This design was run with modified .lib files in place of the original ASAP7 PDK's. Gate delays, capacitances and power were changed (see the excerpt below), so these are not the results of the original ASAP7. The PDK's .lef, .gds and wire RC files are unchanged.

## config.mk

```make
export PLATFORM = asap7
export DESIGN_NAME = shift_add_mult_seq_flat
export DESIGN_NICKNAME = d
export VERILOG_FILES = /design/src/rtl/shift_add_mult_seq_pkg.sv /design/src/rtl/shift_add_mult_seq_if.sv /design/src/rtl/shift_add_mult_seq_ripple_adder.sv /design/src/rtl/shift_add_mult_seq.sv /design/src/flat_wrapper.sv
export SDC_FILE = /design/constraint.sdc
export NUM_CORES = 1
export LEC_CHECK = 0
export BC_NLDM_LIB_FILES = /design/modified/asap7sc7p5t_AO_RVT_FF_nldm_211120.lib /design/modified/asap7sc7p5t_INVBUF_RVT_FF_nldm_220122.lib /design/modified/asap7sc7p5t_OA_RVT_FF_nldm_211120.lib /design/modified/asap7sc7p5t_SIMPLE_RVT_FF_nldm_211120.lib /design/modified/asap7sc7p5t_SEQ_RVT_FF_nldm_220123.lib
export BUFFER_PORTS_ARGS = -buffer_cell BUFx4_ASAP7_75t_R
export CAP_MARGIN = 0
export CORE_MARGIN = 1
export CORE_UTILIZATION = 47
export CORNER = BC
export CTS_CLUSTER_DIAMETER = 40
export CTS_CLUSTER_SIZE = 14
export DETAILED_ROUTE_END_ITERATION = 10
export PLACE_DENSITY = 0.76
export RECOVER_POWER = 100
export SYNTH_ARGS = -nofsm -noshare
export SYNTH_HDL_FRONTEND = slang
export SYNTH_SLANG_ARGS = --single-unit
```

## constraint.sdc

```tcl
# times in ps, capacitances in fF
create_clock -name clk -period 1150 [get_ports clk]
set_input_delay 115 -clock clk [delete_from_list [all_inputs] [get_ports clk]]
set_output_delay 115 -clock clk [all_outputs]
set_load 10 [all_outputs]
```

## src/rtl/shift_add_mult_seq_pkg.sv

```systemverilog
// Shared types and constants for the shift-and-add multiplier sequencer.
package mult_seq_pkg;

    // Sequencer states; the unused code 2'd3 is treated as IDLE by the FSM.
    typedef enum logic [1:0] {
        IDLE = 2'd0,
        RUN  = 2'd1,
        DONE = 2'd2
    } state_e;

    localparam int DEF_WIDTH = 32;

    // Iteration counter width: must hold the value WIDTH, not just WIDTH-1.
    function automatic int cnt_width(input int w);
        return $clog2(w) + 1;
    endfunction

endpackage

```

## src/rtl/shift_add_mult_seq_if.sv

```systemverilog
// Operand/result handshake bundle for the multiplier sequencer.
interface shift_add_mult_seq_if
    import mult_seq_pkg::*;
#(
    parameter int WIDTH = DEF_WIDTH
);
    logic               in_valid;
    logic               in_ready;
    logic [WIDTH-1:0]   a;
    logic [WIDTH-1:0]   b;
    logic               out_valid;
    logic               out_ready;
    logic [2*WIDTH-1:0] product;
    logic               busy;

    // Producer/consumer side.
    modport master (
        output in_valid, a, b, out_ready,
        input  in_ready, out_valid, product, busy
    );

    // Sequencer side.
    modport slave (
        input  in_valid, a, b, out_ready,
        output in_ready, out_valid, product, busy
    );
endinterface

```

## src/rtl/shift_add_mult_seq_ripple_adder.sv

```systemverilog
// Combinational ripple-carry adder built from half/full-adder cells.

module half_adder (
    input  logic x,
    input  logic y,
    output logic s,
    output logic c
);
    assign s = x ^ y;
    assign c = x & y;
endmodule

module full_adder (
    input  logic x,
    input  logic y,
    input  logic ci,
    output logic s,
    output logic co
);
    assign s  = x ^ y ^ ci;
    assign co = (x & y) | (ci & (x ^ y));
endmodule

module ripple_adder #(
    parameter int WIDTH = 32
) (
    input  logic [WIDTH-1:0] x,
    input  logic [WIDTH-1:0] y,
    output logic [WIDTH-1:0] s,
    output logic             cout
);
    // c[i] is the carry out of bit i.
    logic [WIDTH-1:0] c;

    // Bit 0 has no carry-in, so it uses a half adder; the rest ripple.
    for (genvar i = 0; i < WIDTH; i++) begin : g_bit
        if (i == 0) begin : g_ha
            half_adder u_ha (.x(x[i]), .y(y[i]), .s(s[i]), .c(c[i]));
        end else begin : g_fa
            full_adder u_fa (.x(x[i]), .y(y[i]), .ci(c[i-1]), .s(s[i]), .co(c[i]));
        end
    end

    assign cout = c[WIDTH-1];
endmodule

```

## src/rtl/shift_add_mult_seq.sv

```systemverilog
// Sequential unsigned multiplier: one shared adder, WIDTH shift-and-add passes.
module shift_add_mult_seq
    import mult_seq_pkg::*;
#(
    parameter int WIDTH = DEF_WIDTH
) (
    input  logic                 clk,
    input  logic                 rst,
    shift_add_mult_seq_if.slave  bus
);
    localparam int CNT_W = cnt_width(WIDTH);

    state_e               state_q, state_d;
    logic [WIDTH-1:0]     mcand_q, mcand_d;
    logic [2*WIDTH-1:0]   acc_q, acc_d;
    logic [CNT_W-1:0]     cnt_q, cnt_d;
    logic                 in_ready_q, in_ready_d;
    logic                 out_valid_q, out_valid_d;
    logic                 busy_q, busy_d;
    logic [2*WIDTH-1:0]   product_q, product_d;

    logic [WIDTH-1:0]     add_y;
    logic [WIDTH-1:0]     add_s;
    logic                 add_c;

    // Partial product: add the multiplicand to the upper half when the LSB is set.
    assign add_y = acc_q[0] ? mcand_q : '0;

    ripple_adder #(.WIDTH(WIDTH)) u_adder (
        .x    (acc_q[2*WIDTH-1:WIDTH]),
        .y    (add_y),
        .s    (add_s),
        .cout (add_c)
    );

    // Next-state and next-output logic for the IDLE/RUN/DONE sequencer.
    always_comb begin
        state_d     = state_q;
        mcand_d     = mcand_q;
        acc_d       = acc_q;
        cnt_d       = cnt_q;
        in_ready_d  = in_ready_q;
        out_valid_d = out_valid_q;
        busy_d      = busy_q;
        product_d   = product_q;
        case (state_q)
            IDLE: begin
                if (bus.in_valid && in_ready_q) begin
                    mcand_d    = bus.a;
                    acc_d      = {{WIDTH{1'b0}}, bus.b};
                    cnt_d      = '0;
                    in_ready_d = 1'b0;
                    busy_d     = 1'b1;
                    state_d    = RUN;
                end
            end
            RUN: begin
                // Carry lands in the top bit, so the 2W-bit product never overflows.
                acc_d = {add_c, add_s, acc_q[WIDTH-1:1]};
                cnt_d = cnt_q + 1'b1;
                if (cnt_q == CNT_W'(WIDTH - 1)) begin
                    busy_d  = 1'b0;
                    state_d = DONE;
                end
            end
            DONE: begin
                // First DONE cycle publishes the result; later cycles wait for the consumer.
                if (!out_valid_q) begin
                    out_valid_d = 1'b1;
                    product_d   = acc_q;
                end else if (bus.out_ready) begin
                    out_valid_d = 1'b0;
                    in_ready_d  = 1'b1;
                    state_d     = IDLE;
                end
            end
            default: begin
                // Illegal encoding recovers to an idle, ready sequencer.
                in_ready_d  = 1'b1;
                out_valid_d = 1'b0;
                busy_d      = 1'b0;
                state_d     = IDLE;
            end
        endcase
    end

    // State register with synchronous reset that discards any in-flight operation.
    always_ff @(posedge clk) begin
        if (rst) begin
            state_q     <= IDLE;
            mcand_q     <= '0;
            acc_q       <= '0;
            cnt_q       <= '0;
            in_ready_q  <= 1'b1;
            out_valid_q <= 1'b0;
            busy_q      <= 1'b0;
            product_q   <= '0;
        end else begin
            state_q     <= state_d;
            mcand_q     <= mcand_d;
            acc_q       <= acc_d;
            cnt_q       <= cnt_d;
            in_ready_q  <= in_ready_d;
            out_valid_q <= out_valid_d;
            busy_q      <= busy_d;
            product_q   <= product_d;
        end
    end

    assign bus.in_ready  = in_ready_q;
    assign bus.out_valid = out_valid_q;
    assign bus.busy      = busy_q;
    assign bus.product   = product_q;

endmodule
```

## src/flat_wrapper.sv

```systemverilog
// flat-port wrapper written by rule: the top's interface ports become plain ports
module shift_add_mult_seq_flat import mult_seq_pkg::*;
#(
    parameter int WIDTH = DEF_WIDTH
)
  (clk, rst, bus_in_valid, bus_a, bus_b, bus_out_ready, bus_in_ready, bus_out_valid, bus_product, bus_busy);
  shift_add_mult_seq_if #(.WIDTH(WIDTH)) bus_i ();
  input  logic clk;
  input  logic rst;
  input wire logic [$bits(bus_i.in_valid)-1:0] bus_in_valid;
  input wire logic [$bits(bus_i.a)-1:0] bus_a;
  input wire logic [$bits(bus_i.b)-1:0] bus_b;
  input wire logic [$bits(bus_i.out_ready)-1:0] bus_out_ready;
  output wire logic [$bits(bus_i.in_ready)-1:0] bus_in_ready;
  output wire logic [$bits(bus_i.out_valid)-1:0] bus_out_valid;
  output wire logic [$bits(bus_i.product)-1:0] bus_product;
  output wire logic [$bits(bus_i.busy)-1:0] bus_busy;
  assign bus_i.in_valid = bus_in_valid;
  assign bus_i.a = bus_a;
  assign bus_i.b = bus_b;
  assign bus_i.out_ready = bus_out_ready;
  assign bus_in_ready = bus_i.in_ready;
  assign bus_out_valid = bus_i.out_valid;
  assign bus_product = bus_i.product;
  assign bus_busy = bus_i.busy;
  shift_add_mult_seq #(.WIDTH(WIDTH)) u_core (.clk(clk), .rst(rst), .bus(bus_i));
endmodule
```

## asap7_excerpts/config.mk

```make
# From asap7/config.mk (excerpt)
# A value set with ?= is a default, which the design's own settings replace.
export DONT_USE_CELLS          = *x1p*_ASAP7* *xp*_ASAP7*
export DONT_USE_CELLS          += SDF* ICG*
export IO_PLACER_H             ?= M4
export IO_PLACER_V             ?= M5
export PLACE_DENSITY ?= 0.60
export MIN_ROUTING_LAYER       ?= M2
export MIN_CLK_ROUTING_LAYER   ?= M4
export MAX_ROUTING_LAYER       ?= M7
```

## asap7_excerpts/tech.lef

```lef
# From asap7/lef/asap7_tech_1x_201209.lef (excerpt)
LAYER M1
  TYPE ROUTING ;
  DIRECTION VERTICAL ;
  PITCH 0.036 ;
  WIDTH 0.018 ;
END M1
LAYER M2
  TYPE ROUTING ;
  DIRECTION HORIZONTAL ;
  WIDTH 0.018 ;
  PITCH 0.045 0.036 ;
END M2
LAYER M3
  TYPE ROUTING ;
  DIRECTION VERTICAL ;
  PITCH 0.036 ;
  WIDTH 0.018 ;
END M3
LAYER M4
  TYPE ROUTING ;
  DIRECTION HORIZONTAL ;
  PITCH 0.048 ;
  WIDTH 0.024 ;
END M4
LAYER M5
  TYPE ROUTING ;
  DIRECTION VERTICAL ;
  PITCH 0.048 ;
  WIDTH 0.024 ;
END M5
LAYER M6
  TYPE ROUTING ;
  DIRECTION HORIZONTAL ;
  PITCH 0.064 ;
  WIDTH 0.032 ;
END M6
LAYER M7
  TYPE ROUTING ;
  DIRECTION VERTICAL ;
  PITCH 0.064 ;
  WIDTH 0.032 ;
  TYPE ROUTING ;
  DIRECTION VERTICAL ;
END M7
# From asap7/lef/asap7sc7p5t_28_R_1x_220121a.lef (excerpt)
SITE asap7sc7p5t
  CLASS CORE ;
  SIZE 0.054 BY 0.270 ;
END asap7sc7p5t
```

## asap7_excerpts/setRC.tcl

```tcl
# From asap7/setRC.tcl (excerpt)
# Resistance in kohm and capacitance in fF, per um of wire. Final timing uses extracted values instead.
set_layer_rc -layer M2 -resistance 4.62311E-02 -capacitance 1.84542E-01
set_layer_rc -layer M3 -resistance 3.63251E-02 -capacitance 1.53955E-01
set_layer_rc -layer M4 -resistance 2.03083E-02 -capacitance 1.89434E-01
set_layer_rc -layer M5 -resistance 1.93005E-02 -capacitance 1.71593E-01
set_layer_rc -layer M6 -resistance 1.18619E-02 -capacitance 1.76146E-01
set_layer_rc -layer M7 -resistance 1.25311E-02 -capacitance 1.47030E-01
set_wire_rc -signal -resistance 3.23151E-02 -capacitance 1.73323E-01
set_wire_rc -clock -resistance 5.13971E-02 -capacitance 1.44549E-01
```

## asap7_excerpts/modified/cells.lib

```liberty
/* modified .lib (not the original values) */
/* Excerpt of the modified library that the flow read. Cells: for some kinds of gate, the type with
   the most instances after synthesis (run 1). Some cells of the worst setup path after layout (run
   1) are included. Delay tables are given for some arcs of that path, cut to the rows and columns
   near its slews and loads. Where several tables fit an arc's edges, the slowest sets its delay;
   tables that set no delay on this path are left out. The other tables are samples, cut to their
   first index points. Units and nominal conditions, the same in each file, are given once. Other
   cells, attributes and tables are omitted. */
/* /design/modified/asap7sc7p5t_AO_RVT_FF_nldm_211120.lib (modified) */
library (asap7sc7p5t_AO_RVT_FF_nldm_211120) {
  delay_model : table_lookup;
  capacitive_load_unit (1,ff);
  leakage_power_unit : "1pW";
  time_unit : "1ps";
  voltage_unit : "1V";
  nom_voltage : 0.77;
  lu_table_template (delay_template_7x7_x1) {
    variable_1 : input_net_transition;
    variable_2 : total_output_net_capacitance;
  }
  cell (AO21x1_ASAP7_75t_R) {
    area : 0.08748;
    leakage_power () {
      value : 155.829;
    }
    pin (Y) {
      direction : output;
      function : "(A1 * A2) + (B)";
    }
    pin (A1) {
      direction : input;
      capacitance : 0.520807;
    }
    pin (A2) {
      direction : input;
      capacitance : 0.532705;
    }
    pin (B) {
      direction : input;
      capacitance : 0.532949;
    }
  }
  cell (AOI21x1_ASAP7_75t_R) {
    area : 0.11664;
    pin (Y) {
      direction : output;
      function : "(!A1 * !B) + (!A2 * !B)";
      timing () {
        related_pin : "A1";
        timing_sense : negative_unate;
        timing_type : combinational;
        cell_rise (delay_template_7x7_x1) {
          index_1 ("5, 10");
          index_2 ("0.36, 0.72, 1.44");
          values ( \
            "6.62464, 7.77485, 9.96641", \
            "7.66827, 8.94696, 11.1765" \
          );
        }
      }
    }
    pin (A1) {
      direction : input;
      capacitance : 1.04142;
    }
    pin (A2) {
      direction : input;
      capacitance : 0.915407;
    }
    pin (B) {
      direction : input;
      capacitance : 1.04296;
    }
  }
}
/* /design/modified/asap7sc7p5t_INVBUF_RVT_FF_nldm_220122.lib (modified) */
library (asap7sc7p5t_INVBUF_RVT_FF_nldm_211120) {
  lu_table_template (delay_template_7x7_x1) {
    variable_1 : input_net_transition;
    variable_2 : total_output_net_capacitance;
  }
  cell (BUFx2_ASAP7_75t_R) {
    area : 0.0729;
    leakage_power () {
      value : 162.65;
    }
    pin (Y) {
      direction : output;
      function : "A";
      timing () {
        related_pin : "A";
        timing_sense : positive_unate;
        timing_type : combinational;
        cell_rise (delay_template_7x7_x1) {
          index_1 ("5, 10");
          index_2 ("1.44, 2.88");
          values ( \
            "11.1647, 13.1768", \
            "12.5062, 14.5133" \
          );
        }
      }
    }
    pin (A) {
      direction : input;
      capacitance : 0.588583;
    }
  }
  cell (INVx1_ASAP7_75t_R) {
    area : 0.04374;
    leakage_power () {
      value : 68.494;
    }
    pin (Y) {
      direction : output;
      function : "!A";
      timing () {
        related_pin : "A";
        timing_sense : negative_unate;
        timing_type : combinational;
        cell_fall (delay_template_7x7_x1) {
          index_1 ("10, 20, 40, 80");
          index_2 ("0.72, 1.44, 2.88");
          values ( \
            "4.1373, 5.5557, 7.95879", \
            "5.20898, 7.11214, 10.0512", \
            "6.54571, 9.11169, 13.086", \
            "8.12427, 11.5675, 16.8147" \
          );
        }
      }
    }
    pin (A) {
      direction : input;
      capacitance : 0.752088;
    }
  }
}
/* /design/modified/asap7sc7p5t_OA_RVT_FF_nldm_211120.lib (modified) */
library (asap7sc7p5t_OA_RVT_FF_nldm_211120) {
  lu_table_template (delay_template_7x7_x1) {
    variable_1 : input_net_transition;
    variable_2 : total_output_net_capacitance;
  }
  power_lut_template (power_template_7x7_x1) {
    variable_1 : input_transition_time;
    variable_2 : total_output_net_capacitance;
  }
  cell (OA211x2_ASAP7_75t_R) {
    area : 0.11664;
    leakage_power () {
      value : 191.174;
    }
    pin (Y) {
      direction : output;
      function : "(A1 * B * C) + (A2 * B * C)";
      timing () {
        related_pin : "A1";
        timing_sense : positive_unate;
        timing_type : combinational;
        cell_rise (delay_template_7x7_x1) {
          index_1 ("5, 10");
          index_2 ("1.44, 2.88, 5.76");
          values ( \
            "19.9398, 22.9108, 27.8178", \
            "21.4021, 24.2745, 29.2051" \
          );
        }
      }
      internal_power () {
        related_pin : "C";
        when : "(!A1 * A2 * B)";
        rise_power (power_template_7x7_x1) {
          index_1 ("5, 10, 20");
          index_2 ("1.44, 2.88, 5.76");
          values ( \
            "0.212846, 0.218411, 0.226975", \
            "0.210873, 0.216249, 0.224887", \
            "0.208423, 0.212964, 0.215613" \
          );
        }
      }
    }
    pin (A1) {
      direction : input;
      capacitance : 0.562813;
    }
    pin (A2) {
      direction : input;
      capacitance : 0.593236;
    }
    pin (B) {
      direction : input;
      capacitance : 0.454498;
    }
    pin (C) {
      direction : input;
      capacitance : 0.465151;
    }
  }
}
/* /design/modified/asap7sc7p5t_SIMPLE_RVT_FF_nldm_211120.lib (modified) */
library (asap7sc7p5t_SIMPLE_RVT_FF_nldm_250407) {
  lu_table_template (delay_template_7x7) {
    variable_1 : input_net_transition;
    variable_2 : total_output_net_capacitance;
  }
  power_lut_template (power_template_7x7) {
    variable_1 : input_transition_time;
    variable_2 : total_output_net_capacitance;
  }
  cell (AND3x1_ASAP7_75t_R) {
    area : 0.08748;
    cell_leakage_power : 144.44;
    leakage_power () {
      value : 144.44;
    }
    pin (Y) {
      direction : output;
      function : "(A * B * C)";
      timing () {
        related_pin : "A";
        timing_sense : positive_unate;
        timing_type : combinational;
        cell_rise (delay_template_7x7) {
          index_1 ("5, 10, 20");
          index_2 ("0.72, 1.44, 2.88");
          values ( \
            "13.9499, 16.2171, 20.0886", \
            "15.062, 17.3167, 21.1821", \
            "17.2665, 19.533, 23.4106" \
          );
        }
      }
    }
    pin (A) {
      direction : input;
      capacitance : 0.489991;
    }
    pin (B) {
      direction : input;
      capacitance : 0.459335;
    }
    pin (C) {
      direction : input;
      capacitance : 0.484063;
    }
  }
  cell (FAx1_ASAP7_75t_R) {
    area : 0.20412;
    cell_leakage_power : 248.685;
    leakage_power () {
      value : 248.685;
    }
    pin (CON) {
      direction : output;
      function : "(!A * !B) + (!A * !CI) + (!B * !CI)";
      timing () {
        related_pin : "B";
        timing_sense : negative_unate;
        timing_type : combinational;
        when : "(!A * CI)";
        cell_rise (delay_template_7x7) {
          index_1 ("5, 10, 20, 40");
          index_2 ("0.72, 1.44, 2.88");
          values ( \
            "16.9228, 21.2646, 29.7158", \
            "18.4357, 22.8342, 31.3498", \
            "21.7693, 26.1671, 34.7439", \
            "27.6806, 32.8773, 41.8001" \
          );
        }
      }
    }
    pin (SN) {
      direction : output;
      function : "(A * B * !CI) + (A * !B * CI) + (!A * B * CI) + (!A * !B * !CI)";
    }
    pin (A) {
      direction : input;
      capacitance : 1.71636;
    }
    pin (B) {
      direction : input;
      capacitance : 1.88326;
    }
    pin (CI) {
      direction : input;
      capacitance : 1.38708;
    }
  }
  cell (NAND2x1_ASAP7_75t_R) {
    area : 0.08748;
    cell_leakage_power : 105.883;
    leakage_power () {
      value : 105.883;
    }
    pin (Y) {
      direction : output;
      function : "(!A) + (!B)";
      timing () {
        related_pin : "A";
        timing_sense : negative_unate;
        timing_type : combinational;
        cell_rise (delay_template_7x7) {
          index_1 ("5, 10, 20");
          index_2 ("0.72, 1.44, 2.88");
          values ( \
            "7.44474, 9.36691, 13.1033", \
            "9.01822, 10.9519, 14.7137", \
            "11.8025, 14.1033, 18.0134" \
          );
        }
      }
      internal_power () {
        related_pin : "B";
        rise_power (power_template_7x7) {
          index_1 ("5, 10");
          index_2 ("0.72, 1.44");
          values ( \
            "0.196834, 0.215203", \
            "0.179524, 0.195461" \
          );
        }
      }
    }
    pin (A) {
      direction : input;
      capacitance : 1.06819;
    }
    pin (B) {
      direction : input;
      capacitance : 1.06974;
    }
  }
  cell (NOR3x1_ASAP7_75t_R) {
    area : 0.16038;
    cell_leakage_power : 79.5182;
    leakage_power () {
      value : 79.5182;
    }
    pin (Y) {
      direction : output;
      function : "(!A * !B * !C)";
      timing () {
        related_pin : "A";
        timing_sense : negative_unate;
        timing_type : combinational;
        cell_rise (delay_template_7x7) {
          index_1 ("5, 10");
          index_2 ("0.72, 1.44, 2.88");
          values ( \
            "4.45339, 5.82357, 8.4577", \
            "5.35786, 6.74641, 9.38794" \
          );
        }
      }
    }
    pin (A) {
      direction : input;
      capacitance : 1.57875;
    }
    pin (B) {
      direction : input;
      capacitance : 1.53614;
    }
    pin (C) {
      direction : input;
      capacitance : 1.49292;
    }
  }
  cell (OR2x2_ASAP7_75t_R) {
    area : 0.08748;
    cell_leakage_power : 139.907;
    leakage_power () {
      value : 139.907;
    }
    pin (Y) {
      direction : output;
      function : "(A) + (B)";
    }
    pin (A) {
      direction : input;
      capacitance : 0.545413;
    }
    pin (B) {
      direction : input;
      capacitance : 0.54344;
    }
  }
  cell (OR3x1_ASAP7_75t_R) {
    area : 0.08748;
    pin (Y) {
      direction : output;
      function : "(A) + (B) + (C)";
      timing () {
        related_pin : "C";
        timing_sense : positive_unate;
        timing_type : combinational;
        cell_fall (delay_template_7x7) {
          index_1 ("20, 40, 80, 160");
          index_2 ("0.72, 1.44, 2.88");
          values ( \
            "15.6346, 17.4227, 20.4048", \
            "17.4204, 19.2674, 22.3357", \
            "20.2082, 22.1307, 25.2893", \
            "24.8876, 26.9502, 30.2637" \
          );
        }
      }
    }
    pin (A) {
      direction : input;
      capacitance : 0.62101;
    }
    pin (B) {
      direction : input;
      capacitance : 0.582528;
    }
    pin (C) {
      direction : input;
      capacitance : 0.613955;
    }
  }
}
/* /design/modified/asap7sc7p5t_SEQ_RVT_FF_nldm_220123.lib (modified) */
library (asap7sc7p5t_SEQ_RVT_FF_nldm_220123) {
  lu_table_template (delay_template_7x7) {
    variable_1 : input_net_transition;
    variable_2 : total_output_net_capacitance;
  }
  power_lut_template (passive_power_template_7x1) {
    variable_1 : input_transition_time;
  }
  cell (DFFHQNx1_ASAP7_75t_R) {
    area : 0.2916;
    leakage_power () {
      value : 296.875;
    }
    pin (QN) {
      direction : output;
      function : "IQN";
      timing () {
        related_pin : "CLK";
        timing_sense : non_unate;
        timing_type : rising_edge;
        cell_fall (delay_template_7x7) {
          index_1 ("5, 10, 20");
          index_2 ("11.52, 23.04, 46.08");
          values ( \
            "71.7234, 101.707, 160.466", \
            "73.3886, 103.39, 162.15", \
            "76.406, 106.375, 165.135" \
          );
        }
      }
    }
    pin (CLK) {
      direction : input;
      capacitance : 0.52201;
      internal_power () {
        when : "(!D * !QN)";
        fall_power (passive_power_template_7x1) {
          index_1 ("5, 10");
          values ( \
            "0.82483, 0.818172" \
          );
        }
      }
    }
    pin (D) {
      direction : input;
      capacitance : 0.62135;
    }
    ff (IQN,IQNN) {
      clocked_on : "CLK";
      next_state : "!D";
    }
  }
}
```

# results with the modified .lib
### Word-level counts from Yosys, hierarchy flattened

Cells that the tools add are included.

* bits of input ports: 68
* flip-flop bits (word level): 171

* add/sub/neg operators: 1
* bitwise logic cells: 160
* reduce and logical (&&, ||, !) cells: 10
* equal/unequal tests: 7
* muxes and demuxes: 20

Operators by type and width (count)
* $pmux 64 s2: 1
* $mux 64: 1
* $and 1x1->1: 63
* $xor 1x1->1: 63
* $mux 32: 1
* $or 1x1->1: 31
* $pmux 6 s2: 1
* $mux 2: 4
* $reduce_and 4->1: 2
* $mux 1: 7
* $add 6x1->6 const B: 1
* $eq 6x5->1 const B: 1
* $mux 6: 1
* $ne 2x1->1 const B: 3
* $pmux 1 s3: 2
* $pmux 2 s3: 1
* $reduce_and 2->1: 3
* $not 1->1: 3
* $reduce_and 3->1: 1
* $eq 2x1->1 const B: 1
* $eq 2x2->1 const B: 1
* $logic_not 2->1: 1
* $ne 2x2->1 const B: 1
* $pmux 1 s2: 1
* other kinds (3): 3

### Logic depth before layout (Yosys ltp)

Gate-level depths: netlist (run 1).

* word-level depth: 65
* depth in mapped cells: 65
* depth with buffers taken out: 63

### Cells and area by module

From an unflattened synthesis (run 1), not the netlist that was laid out.

* cell total of the unflattened synthesis: 970
* area, all modules: 120.081 µm²

By module, submodules not included
* shift_add_mult_seq: instances 1, sequential area each 49.864 µm², area an instance 109.875 µm², cells each 875
* full_adder: instances 31, sequential area each 0.000 µm², area an instance 0.321 µm², cells each 3
* half_adder: instances 1, sequential area each 0.000 µm², area an instance 0.262 µm², cells each 2

### Worst setup path after synthesis (run 1)

No wires, ideal clock.

* path kind: reg-to-reg
* start: register u_core.acc_q[0]
* end: register u_core.acc_q[62]
* path buffers: 2
* required time: 1134.7 ps
* clock period less this slack: 1021.5 ps
* setup slack: 128.5 ps
* arrival time: 1006.2 ps
* cell stages (with the launch flop): 66
* cell sequence: DFFHQNx1 BUFx2 BUFx2 OR2x2 FAx1 INVx1 FAx1 INVx1 FAx1 INVx1 FAx1 INVx1 FAx1 INVx1 FAx1 INVx1 FAx1 INVx1 (+30 left out) FAx1 INVx1 FAx1 INVx1 FAx1 INVx1 FAx1 INVx1 FAx1 INVx1 FAx1 INVx1 FAx1 INVx1 FAx1 FAx1 OR3x1 AOI21x1

* longest elaborated chain between the ends: 64
* elaborated cells on any way between the ends: 125
* classes of those cells: mux (2); bitwise (123)

Ends and longest elaborated chain
* start, declared: RTL line shift_add_mult_seq.sv:15 `logic [2*WIDTH-1:0] acc_q, acc_d;`
* start signal, assigned: RTL line shift_add_mult_seq.sv:92 `acc_q <= '0;`
* start signal, assigned: RTL line shift_add_mult_seq.sv:101 `acc_q <= acc_d;`
* $mux 32 *: RTL line shift_add_mult_seq.sv:27 `assign add_y = acc_q[0] ? mcand_q : '0;`
* $and 1x1->1 or $xor 1x1->1 (tied branches): RTL line shift_add_mult_seq_ripple_adder.sv:10, shift_add_mult_seq_ripple_adder.sv:21
* $and 1x1->1: RTL line shift_add_mult_seq_ripple_adder.sv:21 `assign co = (x & y) | (ci & (x ^ y));`
* $or 1x1->1: RTL line shift_add_mult_seq_ripple_adder.sv:21
* $and 1x1->1: RTL line shift_add_mult_seq_ripple_adder.sv:21
* $or 1x1->1: RTL line shift_add_mult_seq_ripple_adder.sv:21
* $and 1x1->1: RTL line shift_add_mult_seq_ripple_adder.sv:21
* $or 1x1->1: RTL line shift_add_mult_seq_ripple_adder.sv:21
* (+48 left out)
* $and 1x1->1: RTL line shift_add_mult_seq_ripple_adder.sv:21
* $or 1x1->1: RTL line shift_add_mult_seq_ripple_adder.sv:21
* $and 1x1->1: RTL line shift_add_mult_seq_ripple_adder.sv:21
* $or 1x1->1: RTL line shift_add_mult_seq_ripple_adder.sv:21
* $and 1x1->1: RTL line shift_add_mult_seq_ripple_adder.sv:21
* $or 1x1->1: RTL line shift_add_mult_seq_ripple_adder.sv:21
* $xor 1x1->1 *: RTL line shift_add_mult_seq_ripple_adder.sv:20 `assign s = x ^ y ^ ci;`
* $pmux 64 s2 *: RTL line shift_add_mult_seq.sv:46 `case (state_q)`

Every way passes the cells marked *; elsewhere a longest branch is shown, timed or not.
A chain may end at the register's enable or synchronous reset.

### Final worst setup path (run 1)

Same ends and word-level chain as after synthesis.

### Cells and area after synthesis (run 1), for the excerpt's cell types

Instances and area
* DFFHQNx1: count 171, area of all instances 49.864 µm²
* INVx1: count 137, area of all instances 5.992 µm²
* OA211x2: count 132, area of all instances 15.396 µm²
* NAND2x1: count 129, area of all instances 11.285 µm²
* AO21x1: count 100, area of all instances 8.748 µm²
* BUFx2: count 54, area of all instances 3.937 µm²
* AOI21x1: count 35, area of all instances 4.082 µm²
* AND3x1: count 35, area of all instances 3.062 µm²
* OR2x2: count 33, area of all instances 2.887 µm²
* FAx1: count 31, area of all instances 6.328 µm²
* OR3x1: count 5, area of all instances 0.437 µm²
* NOR3x1: count 1, area of all instances 0.160 µm²
* other types (14): count 45, area of all instances 4.986 µm²
* all cells: count 908, area of all instances 117.165 µm²

### Worst setup path after layout (run 1), arc by arc

Loads are pin plus wire capacitance. Wire resistance can move a delay away from a plain table lookup.

* path kind: reg-to-reg
* clock arrival at the launching flip-flop: 52.9 ps

Arcs
* DFFHQNx1: arc CLK->QN, edges rise->fall, input wire delay 0.0 ps, slew at the input 10.5 ps, fanout 18, load capacitance 12.04 fF, arc delay 73.0 ps
* OR3x1: arc C->Y, edges fall->fall, input wire delay 1.5 ps, slew at the input 79.6 ps, fanout 2, load capacitance 2.55 fF, arc delay 24.5 ps
* FAx1: arc B->CON, edges fall->rise, input wire delay 0.1 ps, slew at the input 13.4 ps, fanout 1, load capacitance 0.80 fF, arc delay 20.0 ps
* INVx1: arc A->Y, edges rise->fall, input wire delay 0.0 ps, slew at the input 34.2 ps, fanout 1, load capacitance 1.92 fF, arc delay 9.7 ps
* FAx1: arc B->CON, edges fall->rise, input wire delay 0.1 ps, slew at the input 12.5 ps, fanout 1, load capacitance 0.93 fF, arc delay 20.5 ps
* INVx1: arc A->Y, edges rise->fall, input wire delay 0.1 ps, slew at the input 35.0 ps, fanout 1, load capacitance 2.00 fF, arc delay 10.0 ps
* FAx1: arc B->CON, edges fall->rise, input wire delay 0.2 ps, slew at the input 12.9 ps, fanout 1, load capacitance 0.80 fF, arc delay 19.9 ps
* INVx1: arc A->Y, edges rise->fall, input wire delay 0.0 ps, slew at the input 34.0 ps, fanout 1, load capacitance 1.91 fF, arc delay 9.7 ps
* FAx1: arc B->CON, edges fall->rise, input wire delay 0.1 ps, slew at the input 12.4 ps, fanout 1, load capacitance 0.99 fF, arc delay 20.9 ps
* INVx1: arc A->Y, edges rise->fall, input wire delay 0.1 ps, slew at the input 35.5 ps, fanout 1, load capacitance 1.96 fF, arc delay 9.9 ps
* FAx1: arc B->CON, edges fall->rise, input wire delay 0.2 ps, slew at the input 12.9 ps, fanout 1, load capacitance 0.89 fF, arc delay 20.4 ps
* INVx1: arc A->Y, edges rise->fall, input wire delay 0.1 ps, slew at the input 34.8 ps, fanout 1, load capacitance 2.06 fF, arc delay 10.1 ps
* (+40 left out)
* FAx1: arc B->CON, edges fall->rise, input wire delay 0.1 ps, slew at the input 12.5 ps, fanout 1, load capacitance 0.79 fF, arc delay 19.7 ps
* INVx1: arc A->Y, edges rise->fall, input wire delay 0.0 ps, slew at the input 34.4 ps, fanout 1, load capacitance 1.96 fF, arc delay 9.8 ps
* FAx1: arc B->CON, edges fall->rise, input wire delay 0.1 ps, slew at the input 12.7 ps, fanout 1, load capacitance 0.77 fF, arc delay 19.6 ps
* INVx1: arc A->Y, edges rise->fall, input wire delay 0.0 ps, slew at the input 34.8 ps, fanout 1, load capacitance 1.93 fF, arc delay 9.8 ps
* FAx1: arc B->CON, edges fall->rise, input wire delay 0.1 ps, slew at the input 12.6 ps, fanout 1, load capacitance 0.81 fF, arc delay 19.9 ps
* INVx1: arc A->Y, edges rise->fall, input wire delay 0.0 ps, slew at the input 34.5 ps, fanout 1, load capacitance 1.98 fF, arc delay 9.9 ps
* FAx1: arc B->CON, edges fall->rise, input wire delay 0.1 ps, slew at the input 12.7 ps, fanout 1, load capacitance 0.79 fF, arc delay 19.8 ps
* INVx1: arc A->Y, edges rise->fall, input wire delay 0.0 ps, slew at the input 34.4 ps, fanout 1, load capacitance 2.00 fF, arc delay 9.9 ps
* FAx1: arc B->CON, edges fall->rise, input wire delay 0.1 ps, slew at the input 12.8 ps, fanout 1, load capacitance 1.83 fF, arc delay 26.1 ps
* FAx1: arc A->SN, edges rise->fall, input wire delay 0.1 ps, slew at the input 44.4 ps, fanout 1, load capacitance 0.73 fF, arc delay 39.8 ps
* OR3x1: arc C->Y, edges fall->fall, input wire delay 0.1 ps, slew at the input 28.5 ps, fanout 1, load capacitance 1.08 fF, arc delay 17.3 ps
* AOI21x1: arc A1->Y, edges fall->rise, input wire delay 0.0 ps, slew at the input 7.8 ps, fanout 1, load capacitance 0.65 fF, arc delay 8.2 ps

* arrival time: 1110.9 ps
* required time: 1188.0 ps
* setup slack: 77.2 ps

# results with the modified .lib
==> results of run 1 <==
[metal layers]
layer	vias up	wire length [um]	track usage (%)
M1	3084	-	-
M2	4296	875	19.2
M7	-	0	0
M4	98	141	2.26
M3	354	1010	15.7
M5	2	80	2.61
M6	0	0	0
[critical path: cells and delay by family, from the launching register on]
kind                     cells  cell delay (ps)
AND/OR/NAND/NOR              2               42
flip-flops                   1               73
buffers and inverters       29              284
AO/OA/AOI/OAI                1                8
adder cells (fa/ha/maj)     31              644
[cells by family after synthesis]
kind of cell,count (synthesis)
compound gates,279
buf+inv,216
simple gates,211
flops,171
fa+ha+maj,31
[synth_stat cells]
library cell / instances / area share (%)
NOR3x1: 1 / 0.14
AOI21x1: 35 / 3.5
OA21x2: 4 / 0.35
OR4x1: 4 / 0.35
AO21x2: 1 / 0.087
AO21x1: 100 / 7.5
BUFx6f: 11 / 1.4
AOI211x1: 1 / 0.15
BUFx2: 54 / 3.4
NOR2x1: 1 / 0.075
OR3x1: 5 / 0.37
BUFx3: 11 / 0.82
INVx2: 2 / 0.10
AND4x1: 1 / 0.087
DFFHQNx1: 171 / 43
OAI21x1: 4 / 0.40
AND2x2: 2 / 0.15
AO32x1: 1 / 0.10
BUFx4f: 1 / 0.10
FAx1: 31 / 5.4
AO221x1: 1 / 0.12
OA211x2: 132 / 13
AND3x1: 35 / 2.6
NAND2x1: 129 / 9.6
INVx1: 137 / 5.1
OR2x2: 33 / 2.5
[worst paths after layout]
| check | startpoint | to | slack (ps) | depth (start not counted) |
|---|---|---|---|---|
| min reg2reg | u_core.cnt_q[5] | u_core.state_q[1] | 47 | 3 |
| max reg2reg | u_core.acc_q[0] | u_core.acc_q[62] | 77 | 63 |
| max | u_core.acc_q[0] | u_core.acc_q[62] | 77 | 63 |
| min | u_core.cnt_q[5] | u_core.state_q[1] | 47 | 3 |
[power by group through the flow]
stage	registers (mW)	logic, mW	clock network (mW)
4_1_cts	0.282	0.0622	0.157
3_3_place_gp	0.289	0.0617	0
2_1_floorplan	0.288	0.0542	0
3_5_place_dp	0.289	0.0620	0
5_1_grt	0.282	0.0664	0.163
6_report	0.281	0.0632	0.155
[sequential cells by signal, indices dropped and copies added (netlist names)]
register / cells
u_core.mcand_q: 32
u_core.bus.in_ready: 1
u_core.bus.product: 64
u_core.cnt_q: 6
u_core.acc_q: 64
u_core.bus.out_valid: 1
u_core.bus.busy: 1
u_core.state_q: 2
[final cells by class]
cell class / instances / area, um2
Inverter: 139 / 6.09
Clock inverter: 10 / 0.773
Multi-Input combinational cell: 521 / 54.6
Fill cell: 1275 / 115
Tap cell: 116 / 3.38
Clock buffer: 21 / 3.91
Timing Repair Buffer: 138 / 12.0
Sequential cell: 171 / 49.9
[cell usage in the layout, fill, tap and decap left out, drive strengths merged, types with 5 or more instances in the layout]
cell type and instances:
DFFHQN 171, BUF 159, OR3 5, FA 31, INV 149, NAND2 129, OR2 33, AOI21 35
OA211 132, AO21 101, AND3 35
[metrics by stage]
step	power, mW	setup WS (ps)	utilization, %	area (um2)
2_1_floorplan	0.342	129	-	117
3_3_place_gp	0.351	85.3	52.0	128
3_5_place_dp	0.351	78.0	52.0	128
4_1_cts	0.502	66.8	53.9	133
5_1_grt	0.512	10.2	53.1	131
6_report	0.500	77.2	53.1	131
==> run metrics, run 1 <==
status complete, but fails checks; failing checks capacitance limit, slew limit; CP most frequent cell FAx1; Die Height 17.8 um; adder-cell share of the synthesized area 5.40%; total number of vias 7834; peak supply drop 0.00101 V; final wirelength 2110 um; Max stage delay cell, worst path DFFHQNx1; clock share of power 31.0%; final-report max-slew violation count 139; part of the Yosys area used for sequential elements 42.6%; post-CTS setup buffers 0; Setup Skew 4.41 ps; Hold Path Class flip-flop to flip-flop; io pins 135; Layout area overhead 11.5%; Worst-path clk slew 11 ps; syn avg cell area 0.129 um2; Finished Layout Cells 1116; Antenna Nets Post-Route 0; Initial Util 47.6%; number of diodes 0; max incr delay on CP 73 ps; PortBufs 134; Setup TNS Final 0 ps; Syn Std Cell Area 117 um2; hold buffer count at cts 0; DRC 0; Sw Ratio 26.3%; Worst Path Arrival 1111 ps; P_leak 156 nW; fraction of layout cells with a size suffix above 1 34.1%; unrepaired setup endpoints after global routing false; Distinct cells, synth 26; number of global-route vias before repair 7393; compound-cell area share of the yosys netlist 25.3%; largest family of logic cells by synthesized area compound AO/OA/AOI/OAI gates; Inst Count DP 1085; num rows 58; final hold violations 0; First-pass DRT Iterations 4; MaxCap Viol Count 2; Crit. End Element flip-flop; die area 316 um2; fin nets 1087; Root Buffer BUFx4; H-Tree Depth 4; hold_ws 46.6 ps; part of the power in registers 56.3%; Mapped Nets 1007; first-pass GRT wire length 3450 um; CP max FO 18; period utilisation layout 93.3%; Yosys warnings 1; Clock Path Buffers 2; core area 246 um2; Tmin final 1073 ps; Logic pwr share 12.6%; Worst EP required 1188 ps; pin count of the biggest net entering global routing 136; die span in x 17.8 um; total grt overflow 0; total CTS buffers 17; NetSw 0.131 mW; Pwr Density 3830 nW/um2; Setup-failing EPs final 0; Num Clock Sinks 171; Max Fclk 0.932 GHz; xor and xnor fraction of the mapped netlist area 0%; #FFs+latches synth 171; Simple-Gate Fraction of Synth Area 15.9%; HPWL Detailed 1370 um; WL/cell 1.89 um; Initial DRC Count 191; Post-Syn Instances 908; critical path launch point type flip-flop; Via density 7.02; Final Wtd Congestion 0.519; Worst slew margin -42.6%; P_int 0.368 mW; GRT Total Usage 8.10%; post-CTS sizing 0; Worst Max-Slew Pin Slew 456 ps; CTS tree done; Worst-Skew Late Latency 55 ps; CP Class flip-flop to flip-flop
(Power assumes the default switching activity.)
==> inputs of run 2 (changes only) <==
Settings changed: BUFFER_PORTS_ARGS -buffer_cell BUFx4_ASAP7_75t_R to unset, DONT_BUFFER_PORTS set to 1, PLACE_DENSITY 0.76 to 0.71, SETUP_SLACK_MARGIN set to 30.0.
# results with the modified .lib
==> run 2 against run 1 <==
Against the previous run: the run still ends with capacitance limit, slew limit unresolved; design area is 8.1% lower; final cell count fell by 12%; sequential share of layout area up 3.4 points; largest cell class unchanged.
==> run metrics, run 2 (same netlist as run 1, synthesis figures left out) <==
status complete, but fails checks; failing checks capacitance limit, slew limit; Worst EP required 1190 ps; Setup Skew 5.00 ps; Die Height 17.8 um; # fillers 1239; fin nets 954; critical path launch point type flip-flop; MaxCap Viol Count 2; Initial DRC Count 192; worst reg2reg endpoint u_core.acc_q[62]; final wirelength 2050 um; Hold Crit Start u_core.cnt_q[5]; Final Wtd Congestion 0.513; worst reg-to-reg path cell count 64; Tmin final 1056 ps; Max Fclk 0.947 GHz; die area 316 um2; part of the power in registers 54.8%; most common cell after layout, fill and taps aside DFFHQNx1; P_leak 139 nW; Antenna Nets Post-Route 0; H-Tree Depth 4; Sw Ratio 26.8%; worst setup margin 93.9 ps; CP Class flip-flop to flip-flop; GRT Total Usage 7.83%; Worst Path Arrival 1096 ps; Initial Util 47.6%; Worst Hold Path EP u_core.state_q[1]; family with the most delay on the worst path adder cells; Setup-failing EPs final 0; number of diodes 0; Worst Max-Slew Pin Slew 454 ps; Logic pwr share 10.9%; hold_ws 47.2 ps; clock share of power 34.3%; WL/cell 2.08 um; max incr delay on CP 41 ps; pin count of the biggest net entering global routing 136; peak supply drop 0.00102 V; WP buf/inv 30; post-CTS sizing 0; NetSw 0.137 mW; Root Buffer BUFx4; total grt overflow 0; core area 246 um2; die span in x 17.8 um; unrepaired setup endpoints after global routing false; final hold violations 0; Pwr Density 4260 nW/um2; CP most frequent cell FAx1; post-CTS setup buffers 0; Layout area overhead 2.40%; PortBufs 0; Worst-Skew Late Latency 56 ps; Max stage delay cell, worst path DFFHQNx1; final-report max-slew violation count 150; Via density 7.24; hold buffer count at cts 0; total number of vias 7129; num rows 58; P_int 0.374 mW; Crit. End Element flip-flop; R2R Path Start u_core.acc_q[0]; Power, Total 0.512 mW; number of global-route vias before repair 6528; Hold Path Class flip-flop to flip-flop; period utilisation layout 91.8%; most frequent cells in the layout DFFHQNx1, INVx1, OA211x2; Num Clock Sinks 171; io pins 135; total CTS buffers 17; fraction of layout cells with a size suffix above 1 24.1%; Setup TNS Final 0 ps; DRC 0; Worst-path clk slew 11 ps; hold path cells 3; Clock Path Buffers 2; reg-to-reg setup timing slack 94 ps; CP max FO 18; first-pass GRT wire length 3290 um; CTS tree done; Placement Setup Slack 92.4 ps; HPWL Detailed 1300 um; Worst slew margin -41.9%; First-pass DRT Iterations 3
-- run 2: changes by cell type in the layout (fill, tap and decap cells not counted), sizes merged --
cell,before,now
BUF,159,26
CKINVDC,0,1
-- run 2: through the flow --
| step | cell area (um2) | utilization (%) | std cells |
|---|---|---|---|
| floorplan | 117 | - | 908 |
| global placement | 114 | 46.5 | 952 |
| detailed placement | 114 | 46.5 | 952 |
| CTS | 120 | 48.8 | 984 |
| global route | 120 | 48.8 | 984 |
| finish | 120 | 48.8 | 984 |
-- run 2: how the worst max path moves through the flow --
stage / from / endpoint / cells after the start
floorplan: u_core.acc_q[0] / u_core.acc_q[62] / 65
global placement: u_core.acc_q[0] / u_core.acc_q[62] / 64
detailed placement: u_core.acc_q[0] / u_core.acc_q[62] / 64
CTS: u_core.acc_q[0] / u_core.acc_q[62] / 64
global route: u_core.acc_q[0] / u_core.acc_q[62] / 64
finish: u_core.acc_q[0] / u_core.acc_q[62] / 64
-- run 2: layer usage --
metal / global-route usage, % / routed length [um]
M2: 18.4 / 835
M3: 13.9 / 901
M4: 2.66 / 160
M5: 4.00 / 149
M6: 0 / 0
M7: 0 / 0
-- run 2: power by group through the flow --
| stage | Combinational [mW] | Clock [mW] | Sequential [mW] |
|---|---|---|---|
| final | 0.0559 | 0.175 | 0.280 |
| after global routing | 0.0592 | 0.183 | 0.281 |
| after CTS | 0.0552 | 0.178 | 0.281 |
| after detailed placement | 0.0549 | 0 | 0.289 |
| after global placement | 0.0548 | 0 | 0.288 |
| after floorplan | 0.0542 | 0 | 0.288 |
-- run 2: worst register-to-register path: cells and delay by family (launching register included) --
family,cells,stage delay [ps]
flops,1,41
buf+inv,30,310
simple gates,2,41
compound gates,1,9
fa+ha+maj,31,643
-- run 2: final cells by class --
| class | count | area (um2) | share of cell area, % |
|---|---|---|---|
| sequential | 171 | 49.9 | 41.6 |
| clock buffer | 21 | 4.45 | 3.71 |
| tap | 116 | 3.38 | 2.82 |
| multi-input combinational | 521 | 54.6 | 45.5 |
| timing repair buffer | 5 | 0.394 | 0.328 |
| clock inverter | 11 | 1.24 | 1.03 |
| inverter | 139 | 6.09 | 5.08 |
==> inputs of run 3 (changes only) <==
Settings changed: CORE_UTILIZATION 47 to 60, HOLD_SLACK_MARGIN set to 5.0, PLACE_DENSITY 0.71 to 0.85, SLEW_MARGIN set to 20.
# results with the modified .lib
==> run 3 against run 2 <==
Against the previous run: the run still ends with capacitance limit, slew limit unresolved; clock skew decreased by 0.76 ps; first-iteration DRC count up 44%; count of clock-buffer cells in the layout unchanged; combinational power barely moved; core utilization rose by 14 points; non-clock buffer count rose by 1; wire length is 3.6% lower; final cell count fell by 1.3%; largest cell class unchanged; largest power group unchanged.
==> run metrics, run 3 (same netlist as run 1, synthesis figures left out) <==
status complete, but fails checks; failing checks capacitance limit, slew limit; number of diodes 0; P_leak 140 nW; most common cell after layout, fill and taps aside DFFHQNx1; MaxCap Viol Count 2; Tmin final 1058 ps; H-Tree Depth 4; total CTS buffers 17; DRC 0; Hold Crit Start u_core.cnt_q[3]; Die Height 16.0 um; Max stage delay cell, worst path DFFHQNx1; PortBufs 0; Root Buffer BUFx4; Worst EP required 1192 ps; io pins 135; CP max FO 3; die area 255 um2; R2R Path Start u_core.acc_q[0]; max incr delay on CP 48 ps; peak supply drop 0.00134 V; WP buf/inv 30; First-pass DRT Iterations 4; fin nets 955; core area 192 um2; Worst slew margin -35.4%; family with the most delay on the worst path adder cells; Worst Max-Slew Pin Slew 433 ps; number of global-route vias before repair 6538; Initial Util 61.1%; Num Clock Sinks 171; first-pass GRT wire length 3220 um; Register Area 49.9 um2; # fillers 945; Final Wtd Congestion 0.541; total grt overflow 0; Antenna Nets Post-Route 0; fraction of layout cells with a size suffix above 1 24.3%; Multi-input gate area 54.6 um2; CTS tree done; HPWL Detailed 1290 um; Clock Path Buffers 2; Via density 7.45; most frequent cells in the layout DFFHQNx1, INVx1, OA211x2; total number of vias 7234; hold_ws 47.1 ps; final wirelength 1970 um; Hold Path Class flip-flop to flip-flop; num rows 51; Crit. End Element flip-flop; period utilisation layout 92.0%; CP Class flip-flop to flip-flop; Pwr Density 4290 nW/um2; Setup-failing EPs final 0; unrepaired setup endpoints after global routing false; Worst-path clk slew 11 ps; Worst Path Arrival 1100 ps; pin count of the biggest net entering global routing 107; Max Fclk 0.945 GHz; final-report max-slew violation count 149; Setup TNS Final 0 ps; final hold violations 0; CP most frequent cell FAx1; Setup crit start u_core.acc_q[0]; die span in x 16.0 um; Worst-Skew Late Latency 55 ps; GRT Total Usage 9.47%; WL/cell 2.03 um; Initial DRC Count 277; Setup Skew 4.24 ps; Layout area overhead 2.14%; critical path launch point type flip-flop
==> run 3: report_power, final <==
group / internal, mW / switching [mW] / leakage, nW
combinational: 0.0243 / 0.0315 / 75.0
sequential: 0.272 / 0.00853 / 55.1
clock: 0.0816 / 0.0953 / 10.0
==> run 3: area by class of cell <==
type	instances	area share, %
clock inverter	11	0.828
clock buffer	21	3.89
tap	102	2.49
timing repair buffer	6	0.439
sequential	171	41.7
multi-input combinational	521	45.6
inverter	139	5.09
==> run 3: path summary, 6_finish.rpt <==
check	end	slack, ps	cells past startpoint
max	u_core.acc_q[62]	92	64
min	u_core.cnt_q[3]	47	2
max reg2reg	u_core.acc_q[62]	92	64
min reg2reg	u_core.cnt_q[3]	47	2
==> run 3: metal layers <==
metal / track usage [%] / vias to the layer above / wire [um] / share of wire (%)
M1: - / 2822 / - / -
M5: 4.65 / 0 / 128 / 6.5
M6: 0 / 0 / 0 / 0
M4: 3.54 / 106 / 204 / 10
M3: 16.4 / 440 / 886 / 45
M2: 22.4 / 3866 / 753 / 38
M7: 0 / - / 0 / 0
==> run 3: per-stage QoR <==
step | instances | setup WS (ps) | cell area (um2) | power, mW | utilization, %
3_5_place_dp | 938 | 75.1 | 114 | 0.343 | 59.4
6_report | 971 | 92.1 | 120 | 0.514 | 62.4
2_1_floorplan | 908 | 129 | 117 | 0.342 | -
4_1_cts | 970 | 66.8 | 120 | 0.514 | 62.4
3_3_place_gp | 938 | 91.1 | 114 | 0.342 | 59.4
5_1_grt | 971 | 31.5 | 120 | 0.525 | 62.4
==> run 3: worst min-delay path: stages (launching register included) <==
cell      delay, ps
DFFHQNx1         39
INVx1             7
AOI211x1         13
==> run 3: repair_timing <==
action | in CTS | in global routing
resized for setup | 0 | 3
setup buffers | 0 | 1
hold buffers | 0 | 0
endpoints found under the setup margin | 0 | 1
